<file path="config.mk">
export PLATFORM = asap7
export DESIGN_NAME = spi_shifter_flat
export DESIGN_NICKNAME = d
export VERILOG_FILES = /design/src/rtl/spi_shifter_if.sv /design/src/rtl/spi_shifter.sv /design/src/flat_wrapper.sv
export SDC_FILE = /design/constraint.sdc
export NUM_CORES = 1
export LEC_CHECK = 0
export BUFFER_PORTS_ARGS = -buffer_cell BUFx4_ASAP7_75t_R
export CAP_MARGIN = 10
export CORE_MARGIN = 1.5
export CORE_UTILIZATION = 41
export CORNER = WC
export CTS_BUF_LIST = BUFx8_ASAP7_75t_R
export CTS_CLUSTER_DIAMETER = 15
export CTS_CLUSTER_SIZE = 10
export DETAILED_ROUTE_END_ITERATION = 12
export MAX_ROUTING_LAYER = M5
export PLACE_DENSITY = 0.78
export SLEW_MARGIN = 40
export SYNTH_ARGS = -nofsm -noshare
export SYNTH_HDL_FRONTEND = slang
export SYNTH_SLANG_ARGS = --single-unit
</file>
<file path="constraint.sdc">
# times in ps, capacitances in fF
create_clock -name clk -period 460 [get_ports clk]
set_input_delay 46 -clock clk [delete_from_list [all_inputs] [get_ports clk]]
set_output_delay 46 -clock clk [all_outputs]
set_load 1 [all_outputs]
</file>
<file path="src/rtl/spi_shifter_if.sv">
// spi_shifter_if: bundles the parallel-load, serial and parallel-receive
// signals of the SPI shift engine. The master modport is the parent SPI
// controller; the slave modport is the shift engine itself.
interface spi_shifter_if #(
    parameter int BW = 32
);
    logic [BW-1:0] load_data;
    logic          load_val;
    logic          load_rdy;
    logic          sdi;
    logic          sample_en;
    logic          shift_en;
    logic          sdo;
    logic [BW-1:0] recv_data;
    logic          recv_val;
    logic          recv_rdy;
    logic          busy;

    modport master (
        output load_data,
        output load_val,
        input  load_rdy,
        output sdi,
        output sample_en,
        output shift_en,
        input  sdo,
        input  recv_data,
        input  recv_val,
        output recv_rdy,
        input  busy
    );

    modport slave (
        input  load_data,
        input  load_val,
        output load_rdy,
        input  sdi,
        input  sample_en,
        input  shift_en,
        output sdo,
        output recv_data,
        output recv_val,
        input  recv_rdy,
        output busy
    );
endinterface

</file>
<file path="src/rtl/spi_shifter.sv">
// spi_shifter: SPI bit-shift engine with a bit counter and valid/ready
// handshakes on the load and receive sides. The parent supplies one-cycle
// sample/shift strobes. A loaded word is launched on sdo while the incoming
// sdi bits are assembled in the same shift register; after BW shifts the
// received word is offered on recv_data until the consumer takes it.
//
// Build option: define SPI_SHIFTER_LSB_FIRST_EN for an LSB-first transfer
// (sdo taken from bit 0, data shifted in at the top). Default is MSB-first.
//
// All outputs are flops loaded from the next-state values, so there is no
// combinational path from any input to any output.
module spi_shifter #(
    parameter  int BW = 32,
    localparam int CW = $clog2(BW + 1)
) (
    input  logic         clk,
    input  logic         reset,
    spi_shifter_if.slave bus
);

    typedef enum logic [1:0] {
        IDLE = 2'd0,
        XFER = 2'd1,
        DONE = 2'd2
    } state_t;

    localparam logic [CW-1:0] CNT_ONE  = CW'(1'b1);
    localparam logic [CW-1:0] CNT_TERM = CW'(BW);

`ifdef SPI_SHIFTER_LSB_FIRST_EN
    localparam int SDO_IDX = 0;
`else
    localparam int SDO_IDX = BW - 1;
`endif

    // Shift one serial bit into the word in the configured direction.
    function automatic logic [BW-1:0] shift_in(input logic [BW-1:0] cur,
                                               input logic          b);
`ifdef SPI_SHIFTER_LSB_FIRST_EN
        return {b, cur[BW-1:1]};
`else
        return {cur[BW-2:0], b};
`endif
    endfunction

    state_t        state_r;
    state_t        state_next_s;
    logic [BW-1:0] shreg_r;
    logic [BW-1:0] shreg_next_s;
    logic          samp_r;
    logic          samp_next_s;
    logic [CW-1:0] cnt_r;
    logic [CW-1:0] cnt_next_s;
    logic [CW-1:0] cnt_inc_s;
    logic          shift_bit_s;

    // Next-state logic: load acceptance, sample/shift handling, terminal count.
    always_comb begin
        state_next_s = state_r;
        shreg_next_s = shreg_r;
        samp_next_s  = samp_r;
        cnt_next_s   = cnt_r;
        cnt_inc_s    = cnt_r + CNT_ONE;

        // A sample strobe coinciding with a shift forwards sdi directly.
        if (bus.sample_en) begin
            shift_bit_s = bus.sdi;
        end else begin
            shift_bit_s = samp_r;
        end

        case (state_r)
            IDLE: begin
                if (bus.load_val) begin
                    shreg_next_s = bus.load_data;
                    cnt_next_s   = {CW{1'b0}};
                    state_next_s = XFER;
                end else begin
                    state_next_s = IDLE;
                end
            end
            XFER: begin
                if (bus.sample_en) begin
                    samp_next_s = bus.sdi;
                end else begin
                    samp_next_s = samp_r;
                end
                if (bus.shift_en) begin
                    shreg_next_s = shift_in(shreg_r, shift_bit_s);
                    cnt_next_s   = cnt_inc_s;
                    if (cnt_inc_s == CNT_TERM) begin
                        state_next_s = DONE;
                    end else begin
                        state_next_s = XFER;
                    end
                end else begin
                    state_next_s = XFER;
                end
            end
            DONE: begin
                // Word is frozen here; strobes are ignored until handoff.
                if (bus.recv_rdy) begin
                    state_next_s = IDLE;
                end else begin
                    state_next_s = DONE;
                end
            end
            default: begin
                state_next_s = IDLE;
                shreg_next_s = {BW{1'b0}};
                samp_next_s  = 1'b0;
                cnt_next_s   = {CW{1'b0}};
            end
        endcase
    end

    // Core state: FSM, shift register, captured bit and bit counter.
    always_ff @(posedge clk) begin
        if (reset) begin
            state_r <= IDLE;
            shreg_r <= {BW{1'b0}};
            samp_r  <= 1'b0;
            cnt_r   <= {CW{1'b0}};
        end else begin
            state_r <= state_next_s;
            shreg_r <= shreg_next_s;
            samp_r  <= samp_next_s;
            cnt_r   <= cnt_next_s;
        end
    end

    // Registered outputs, each equal to the decode of the registered state.
    always_ff @(posedge clk) begin
        if (reset) begin
            bus.load_rdy  <= 1'b1;
            bus.busy      <= 1'b0;
            bus.recv_val  <= 1'b0;
            bus.sdo       <= 1'b0;
            bus.recv_data <= {BW{1'b0}};
        end else begin
            bus.load_rdy  <= (state_next_s == IDLE);
            bus.busy      <= (state_next_s == XFER);
            bus.recv_val  <= (state_next_s == DONE);
            bus.sdo       <= shreg_next_s[SDO_IDX];
            bus.recv_data <= shreg_next_s;
        end
    end

endmodule

</file>
<file path="src/flat_wrapper.sv">
// flat-port wrapper written by rule: the top's interface ports become plain ports
module spi_shifter_flat 
#(
    parameter  int BW = 32,
    localparam int CW = $clog2(BW + 1)
)
  (clk, reset, bus_load_data, bus_load_val, bus_load_rdy, bus_sdi, bus_sample_en, bus_shift_en, bus_sdo, bus_recv_data, bus_recv_val, bus_recv_rdy, bus_busy);
  spi_shifter_if #(.BW(BW)) bus_i ();
  input  logic clk;
  input  logic reset;
  input wire logic [$bits(bus_i.load_data)-1:0] bus_load_data;
  input wire logic [$bits(bus_i.load_val)-1:0] bus_load_val;
  output wire logic [$bits(bus_i.load_rdy)-1:0] bus_load_rdy;
  input wire logic [$bits(bus_i.sdi)-1:0] bus_sdi;
  input wire logic [$bits(bus_i.sample_en)-1:0] bus_sample_en;
  input wire logic [$bits(bus_i.shift_en)-1:0] bus_shift_en;
  output wire logic [$bits(bus_i.sdo)-1:0] bus_sdo;
  output wire logic [$bits(bus_i.recv_data)-1:0] bus_recv_data;
  output wire logic [$bits(bus_i.recv_val)-1:0] bus_recv_val;
  input wire logic [$bits(bus_i.recv_rdy)-1:0] bus_recv_rdy;
  output wire logic [$bits(bus_i.busy)-1:0] bus_busy;
  assign bus_i.load_data = bus_load_data;
  assign bus_i.load_val = bus_load_val;
  assign bus_load_rdy = bus_i.load_rdy;
  assign bus_i.sdi = bus_sdi;
  assign bus_i.sample_en = bus_sample_en;
  assign bus_i.shift_en = bus_shift_en;
  assign bus_sdo = bus_i.sdo;
  assign bus_recv_data = bus_i.recv_data;
  assign bus_recv_val = bus_i.recv_val;
  assign bus_i.recv_rdy = bus_recv_rdy;
  assign bus_busy = bus_i.busy;
  spi_shifter #(.BW(BW)) u_core (.clk(clk), .reset(reset), .bus(bus_i));
endmodule
</file>
==> impl_metrics.yaml, run 1 <==
clock_network:
  clock_latency_ps: 68
  path_clk_slew_ps: 23
  cts-hold-fix-buffers: 0
  clock_sinks: 42
  cts-resized-gates: 0
  cts_buffers: 5
  cts_root_buf: "BUFx8"
  clock_path_buffers: 2
  cts_max_level: 2
  cts_tree: "built"
  cts_setup_buffers: 0
setup_path:
  worstPathRequired_ps: 504
  cpPeakStageDelay_ps: 86
  cp_common_cell: "BUFx2"
  path_delay_family: "compound AO/OA/AOI/OAI gates"
  path_class: "flop to flop"
  cp-end-kind: "flop"
  cp_slowest_cell: "DFFHQNx1"
  critPathBufInv: 2
  critPathMaxFanout: 21
  crit_path_start_kind: "flop"
  arrival_ps: 441
  crit_chain: "BUFx2 > AO21x2 > BUFx2 > OA211x2 > AOI211x1"
layout:
  finish.utilization_pct: 52.48
  drive_gt1_share_pct: 33.61
  nNetsFinal: 396
  synthToLayoutAreaGrowth_pct: 24.35
  stdcell_count: 425
  num_antenna_cells: 0
  stdcell_area_um2: 45.27
  n_fill_cell: 477
detailed_routing:
  viasPerCell: 6.654
  firstDrtPassIters: 4
  num_vias: 2828
  routed_wl_um: 805
  drcViolationCount: 0
  drt-wirelength-per-cell_um: 1.894
  drtAntennaViolNets: 0
  drt_iter0_drc: 146
power:
  internal_power_mw: 0.1621
  total_power_mw: 0.2230
  p_per_area_nw_per_um2: 4925
  irDropWorstVdd_v: 0.001828
  switchingPower_mw: 0.06030
  p_clk_share_pct: 28.6
  p_leak_nw: 535.6
  p_seq_share_pct: 45.3
  pwr-share-comb_pct: 26.1
  swShare_pct: 27.05
floorplan:
  ioPinCount: 75
  start_util_pct: 42.21
  row_count: 34
  coreArea_um2: 86.26
  die_height_um: 12.42
  die_w_um: 12.42
  dieArea_um2: 154.3
synth:
  seq_area_frac_synth_pct: 33.64
  synth.distinct_cells: 28
  synth.avg_cell_area_um2: 0.1247
  syn_inst: 292
  yosys_warnings: 1
  synth_top_area_cell: "DFFHQNx1"
  syn_area_um2: 36.41
  syn_nets: 331
  ys_ff_latch: 42
  synth_top_area_share_pct: 33.64
  synth_top_cells_by_area: "DFFHQNx1 (34%), AOI211x1 (14%), OR3x1 (8.2%)"
min_path:
  hp-class: "input pin to flop"
timing:
  setup-violations-final: 0
  worst_pin_slew_ps: 137.4
  period_minus_slack_ps: 397.3
  finalHoldViolCount: 0
  rsz0062_at_grt: "no"
  fin_setup_tns_ps: 0
  drv_slew: 0
  relSlewSlack_pct: 57.07
  skew_ps: 3.381
  period_share_pct: 86.37
  fmax_mhz: 2517
place:
  place_hpwl_um: 595.1
  dp_cells: 418
  io_buffers: 74
  gp_congestion: 0.5696
  post_dp_cell_area_um2: 44.15
global_route:
  grt_max_degree: 37
  grt_pass1_wl_um: 1300
  grt_pass1_vias: 2846
  gr-total-overflow: 0
  grt_use_total_pct: 8.296
run:
  cap_violations: 0
outcome:
  status: "completed"
sequential cells by signal, indices dropped and copies added, names as in the netlist:
signal	flops
u_core.state_r	2
u_core.bus.load_rdy	1
u_core.cnt_r	6
u_core.samp_r	1
u_core.shreg_r	32
tightest hold or removal path, delay by kind of cell:
| family | cells | cell delay [ps] |
|---|---|---|
| compound gates | 2 | 46 |
| buf+inv | 1 | 32 |
synth_stat cells, drive strengths merged:
cell and instances:
AND2 3, AO22 2, OR5 2, INV 46
OR3 34, NAND2 33, AND5 2, OA21 7
OA211 6, OR2 3, OAI21 4, NOR2 6
DFFHQN 42, AO21 3, AO221 1, AND4 28
AOI211 30, OR4 3, AOI21 2, AND3 3
AO32 2, BUF 30
metrics by stage:
step                      setup slack, ps  hold slack, ps
final                               62.69           36.33
after floorplan                     123.2           61.64
after global placement              76.50           86.82
after CTS                           69.57           37.03
after detailed placement            70.46           86.47
after global routing                57.15           39.47
cell type report:
cell class / count / area [µm²] / area share (%)
Multi-Input combinational cell: 174 / 19.16 / 42.32
Sequential cell: 42 / 12.26 / 27.09
Timing Repair Buffer: 88 / 8.704 / 19.23
Inverter: 46 / 2.041 / 4.509
Tap cell: 68 / 1.983 / 4.380
Clock buffer: 6 / 1.050 / 2.319
Clock inverter: 1 / 0.07290 / 0.1610
kinds of logic after synthesis:
kind of cell / after synthesis / synth area share (%)
compound gates: 57 / 22.75
buf+inv: 76 / 13.78
flops: 42 / 33.64
simple gates: 117 / 29.84
per-layer routing:
layer	wire (µm)	track usage, %	vias up
M6	0	-	0
M3	360	12.02	175
M4	84	2.672	36
M7	0	-	-
M1	-	-	1140
M2	330	14.93	1477
M5	29	1.482	0
layout by cell type, fill, tap and decap left out, types with 3 or more instances in the layout:
cell type  synthesis  layout
AND2x2             3       3
AND3x1             3       3
AND4x1            28      28
AOI211x1          30      30
BUFx2             19      11
BUFx4              0      74
BUFx8              0       6
DFFHQNx1          42      41
INVx1             45      44
NAND2x1           32      32
NOR2x1             6       6
OA211x2            6       6
OA21x2             7       7
OAI21x1            4       4
OR2x2              3       3
OR3x1             34      34
OR4x1              3       3
power groups by stage:
stage,Clock (mW),Sequential (mW),Combinational (mW)
3_3_place_gp,0,0.104,0.0582
5_1_grt,0.0664,0.102,0.0617
4_1_cts,0.0639,0.101,0.0589
6_report,0.0637,0.101,0.0583
3_5_place_dp,0,0.104,0.0586
2_1_floorplan,0,0.102,0.0402
worst paths after layout:
check             slack (ps)  cells after the start                         endpoint                            start
hold reg to reg           87                      1  u_core.shreg_r[31]$_SDFFE_PP0P_  u_core.shreg_r[31]$_SDFFE_PP0P_
setup / recovery          63                      5     u_core.cnt_r[4]$_SDFFE_PP0P_     u_core.state_r[1]$_SDFF_PP0_
setup reg to reg          63                      5     u_core.cnt_r[4]$_SDFFE_PP0P_     u_core.state_r[1]$_SDFF_PP0_
hold / removal            36                      3   u_core.bus.load_rdy$_SDFF_PP1_                     bus_load_val
Note: power is estimated with default switching activity, not from simulation.
==> run 2: changes to the inputs <==
Settings changed: CTS_BUF_LIST BUFx8_ASAP7_75t_R to default.
==> impl_metrics.yaml, run 2 (synthesized netlist as in run 1, its figures left out) <==
global_route:
  grt_pass1_vias: 2819
  grt_max_degree: 37
  grt_use_total_pct: 8.147
  grt_pass1_wl_um: 1281
  gr-total-overflow: 0
detailed_routing:
  firstDrtPassIters: 2
  drtAntennaViolNets: 0
  routed_wl_um: 806
  viasPerCell: 6.718
  drt_iter0_drc: 127
  drcViolationCount: 0
  drt-wirelength-per-cell_um: 1.896
  num_vias: 2855
clock_network:
  cts_setup_buffers: 0
  cts_max_level: 2
  cts-hold-fix-buffers: 0
  clock_latency_ps: 81
  cts_root_buf: "BUFx2"
  path_clk_slew_ps: 57
  clock_sinks: 42
  cts-resized-gates: 0
  clock_path_buffers: 2
  cts_buffers: 5
  cts_tree: "built"
setup_path:
  cp_common_cell: "BUFx2"
  crit_chain: "BUFx2 > AO21x2 > BUFx2 > OA211x2 > AOI211x1"
  cp-end-kind: "flop"
  ff2ff_setup_slack_ps: 58
  path_class: "flop to flop"
  cp_slowest_cell: "DFFHQNx1"
  crit_path_start_kind: "flop"
  critPathMaxFanout: 21
  arrival_ps: 460
  worstPathRequired_ps: 518
  cpPeakStageDelay_ps: 96
timing:
  setup-violations-final: 0
  fmax_mhz: 2489
  fin_setup_tns_ps: 0
  relSlewSlack_pct: 56.55
  finalHoldViolCount: 0
  period_share_pct: 87.35
  worst_pin_slew_ps: 139.1
  drv_slew: 0
  rsz0062_at_grt: "no"
  layout_setup_ws_ps: 58.17
  period_minus_slack_ps: 401.8
  skew_ps: 7.940
  hold_slack_ps: 15.00
floorplan:
  row_count: 34
  ioPinCount: 75
  dieArea_um2: 154.3
  die_w_um: 12.42
  die_height_um: 12.42
  coreArea_um2: 86.26
  start_util_pct: 42.21
layout:
  n_fill_cell: 483
  largest_reg_flops: 32
  top_regs: "u_core.shreg_r: 32 flops, u_core.cnt_r: 6 flops, u_core.state_r: 2 flops"
  finish.utilization_pct: 51.83
  final_common_cell: "BUFx4"
  num_antenna_cells: 0
  mostFrequentLayoutCells: "BUFx4 (74), INVx1 (44), DFFHQNx1 (41), OR3x1 (34), NAND2x1 (32)"
  nNetsFinal: 396
  regMostFlops: "u_core.shreg_r"
  drive_gt1_share_pct: 33.61
  synthToLayoutAreaGrowth_pct: 22.79
  stdcell_area_um2: 44.70
  stdcell_count: 425
power:
  p_per_area_nw_per_um2: 4439
  irDropWorstVdd_v: 0.001376
  p_leak_nw: 522.4
  total_power_mw: 0.1984
outcome:
  status: "completed"
place:
  place_worst_setup_slack_ps: 70.46
  dp_cells: 418
  post_dp_cell_area_um2: 44.15
  place_hpwl_um: 595.1
  io_buffers: 74
  gp_congestion: 0.5696
run:
  cap_violations: 0
min_path:
  hp-class: "input pin to flop"
==> run 2: cell count changes in the layout (fill, tap and decap cells not counted) <==
cell and change:
BUFx8 -6, BUFx2 +5, BUFx4f +1
==> run 2: final timing paths <==
path / depth (start not counted) / start / to
max reg2reg: 5 / u_core.state_r[1]$_SDFF_PP0_ / u_core.cnt_r[4]$_SDFFE_PP0P_
max: 5 / u_core.state_r[1]$_SDFF_PP0_ / u_core.cnt_r[4]$_SDFFE_PP0P_
min: 3 / bus_load_val / u_core.bus.load_rdy$_SDFF_PP1_
min reg2reg: 1 / u_core.shreg_r[31]$_SDFFE_PP0P_ / u_core.shreg_r[31]$_SDFFE_PP0P_
==> run 2: cell type report <==
type	instances	area (µm²)	area share [%]
inverters	46	2.041	4.566
repair buffers	88	8.704	19.47
multi-input cells	174	19.16	42.86
clock buffers	6	0.4811	1.076
well taps	68	1.983	4.436
flip-flops and latches	42	12.26	27.43
clock inverters	1	0.07290	0.1631
==> run 2: per-layer routing <==
| metal | wire length, µm | GRT usage (%) |
|---|---|---|
| M7 | 0 | - |
| M6 | 0 | - |
| M5 | 31 | 1.402 |
| M4 | 86 | 2.593 |
| M3 | 352 | 11.76 |
| M2 | 335 | 14.78 |
==> run 2: critical path: cells and delay by family (launching register included) <==
kind | cells | cell delay (ps)
AO/OA/AOI/OAI | 3 | 156
buffers and inverters | 2 | 122
flip-flops | 1 | 96
==> run 2: report_power, final <==
group | total (mW) | internal, mW | switching, mW
clock | 0.0399 | 0.0126 | 0.0273
combinational | 0.0583 | 0.0323 | 0.0256
sequential | 0.100 | 0.0937 | 0.00642
==> run 3: changes to the inputs <==
Settings changed: PLACE_DENSITY 0.78 to 0.8.
Clock period 460 ps to 330 ps, I/O delays scaled along.
==> impl_metrics.yaml, run 3 (synthesized netlist as in run 1, its figures left out) <==
timing:
  period_share_pct: 102.6
  finalHoldViolCount: 0
  worst_pin_slew_ps: 125.1
  drv_slew: 0
  skew_ps: 9.179
  fmax_mhz: 2954
  layout_setup_ws_ps: -8.546
  setup-violations-final: 23
  rsz0062_at_grt: "yes"
  relSlewSlack_pct: 60.91
  period_minus_slack_ps: 338.5
  fin_setup_tns_ps: -70.94
layout:
  stdcell_count: 454
  num_antenna_cells: 0
  synthToLayoutAreaGrowth_pct: 33.08
  n_fill_cell: 450
  largest_reg_flops: 32
  regMostFlops: "u_core.shreg_r"
  drive_gt1_share_pct: 38.34
  top_regs: "u_core.shreg_r: 32 flops, u_core.cnt_r: 6 flops, u_core.state_r: 2 flops"
  seqCellArea_um2: 12.26
  nNetsFinal: 424
  multi_input_area_um2: 19.30
  final_common_cell: "BUFx4"
  mostFrequentLayoutCells: "BUFx4 (73), INVx1 (44), DFFHQNx1 (41), OR3x1 (34), NAND2x1 (32)"
  stdcell_area_um2: 48.45
global_route:
  grt_pass1_vias: 2866
  grt_pass1_wl_um: 1342
  gr-total-overflow: 0
  grt_max_degree: 22
  grt_use_total_pct: 8.610
setup_path:
  ff2ff_setup_slack_ps: -9
  startpoint: "u_core.state_r[0]$_SDFF_PP0_"
  cp-end-kind: "flop"
  arrival_ps: 408
  crit_path_start_kind: "flop"
  worstPathRequired_ps: 399
  path_class: "flop to flop"
  critPathMaxFanout: 12
  reg2reg_depth: 5
  timing.rr.start: "u_core.state_r[0]$_SDFF_PP0_"
  timing.rr.end: "u_core.shreg_r[0]$_SDFFE_PP0P_"
clock_network:
  cts_tree: "built"
  cts_root_buf: "BUFx2"
  clock_sinks: 42
  cts_buffers: 5
  cts_max_level: 2
  path_clk_slew_ps: 62
  clock_latency_ps: 82
  clock_path_buffers: 2
floorplan:
  coreArea_um2: 86.26
  dieArea_um2: 154.3
  die_w_um: 12.42
  start_util_pct: 42.21
  die_height_um: 12.42
  ioPinCount: 75
  row_count: 34
detailed_routing:
  wl_m2_um: 349
  firstDrtPassIters: 3
  drt_iter0_drc: 71
  viasPerCell: 6.612
  drcViolationCount: 0
  m3_length_um: 381
  drt-wirelength-per-cell_um: 1.903
  num_vias: 3002
  m4_length_um: 100
  drtAntennaViolNets: 0
  routed_wl_um: 864
outcome:
  status: "finished with violations"
  violations: "negative setup slack"
run:
  cap_violations: 0
power:
  p_per_area_nw_per_um2: 6271
  irDropWorstVdd_v: 0.002144
  p_leak_nw: 605.9
min_path:
  worstHoldPathCells: 4
  hp-class: "input pin to flop"
  hold_start: "bus_recv_rdy"
  hold_path_end: "u_core.state_r[1]$_SDFF_PP0_"
place:
  io_buffers: 74
  place_worst_setup_slack_ps: 1.175
  gp_congestion: 0.5622
  post_dp_cell_area_um2: 45.64
  place_hpwl_um: 627.9
  dp_cells: 430
-- run 3: timing repair --
| item | CTS | global route |
|---|---|---|
| endpoints found under the hold margin | 2 | 0 |
| hold buffers | 3 | 0 |
| setup buffers | 4 | 7 |
| endpoints found under the setup margin | 31 | 39 |
| gates cloned | 0 | 2 |
| resized for setup | 9 | 8 |
| pin swaps | 2 | 2 |
-- run 3: worst max path at each step --
stage                                       to  slack [ps]
2_1_floorplan     u_core.cnt_r[0]$_SDFFE_PP0P_          -2
3_3_place_gp   u_core.shreg_r[23]$_SDFFE_PP0P_           8
3_5_place_dp   u_core.shreg_r[16]$_SDFFE_PP0P_           1
4_1_cts        u_core.shreg_r[25]$_SDFFE_PP0P_          -7
5_1_grt        u_core.shreg_r[16]$_SDFFE_PP0P_         -14
6_report        u_core.shreg_r[0]$_SDFFE_PP0P_          -9
-- run 3: where the power goes --
group / internal, mW / switching, mW / leakage (nW)
combinational: 0.0526 / 0.0389 / 474
clock: 0.0332 / 0.0394 / 14.3
sequential: 0.131 / 0.00848 / 118
-- run 3: layer usage --
layer	track usage [%]	part of all wire, %	vias to the layer above
M1	-	-	1199
M2	16.35	40	1545
M3	12.04	44	224
M4	2.331	12	34
M5	1.590	3.8	0
M6	-	0	0
M7	-	0	-
-- run 3: worst max-delay path: stages, from the launching register on --
cell	delay, ps
DFFHQNx2	122
OR3x1	57
BUFx6f	36
NAND2x2	40
BUFx3	38
AO21x2	30
-- run 3: layout make-up --
type / instances / share of cell area (%)
Clock buffer: 7 / 1.595
Multi-Input combinational cell: 175 / 39.84
Tap cell: 68 / 4.093
Timing Repair Buffer: 115 / 24.77
Sequential cell: 42 / 25.31
Clock inverter: 1 / 0.1505
Inverter: 46 / 4.243
-- run 3: metrics by stage --
step / power [mW] / hold slack, ps / util, %
finish: 0.3038 / 9.956 / 56.17
global route: 0.3136 / 6.831 / 56.17
CTS: 0.3025 / 8.368 / 55.05
detailed placement: 0.2304 / 76.90 / 52.91
global placement: 0.2296 / 75.25 / 52.91
floorplan: 0.1986 / 48.64 / -
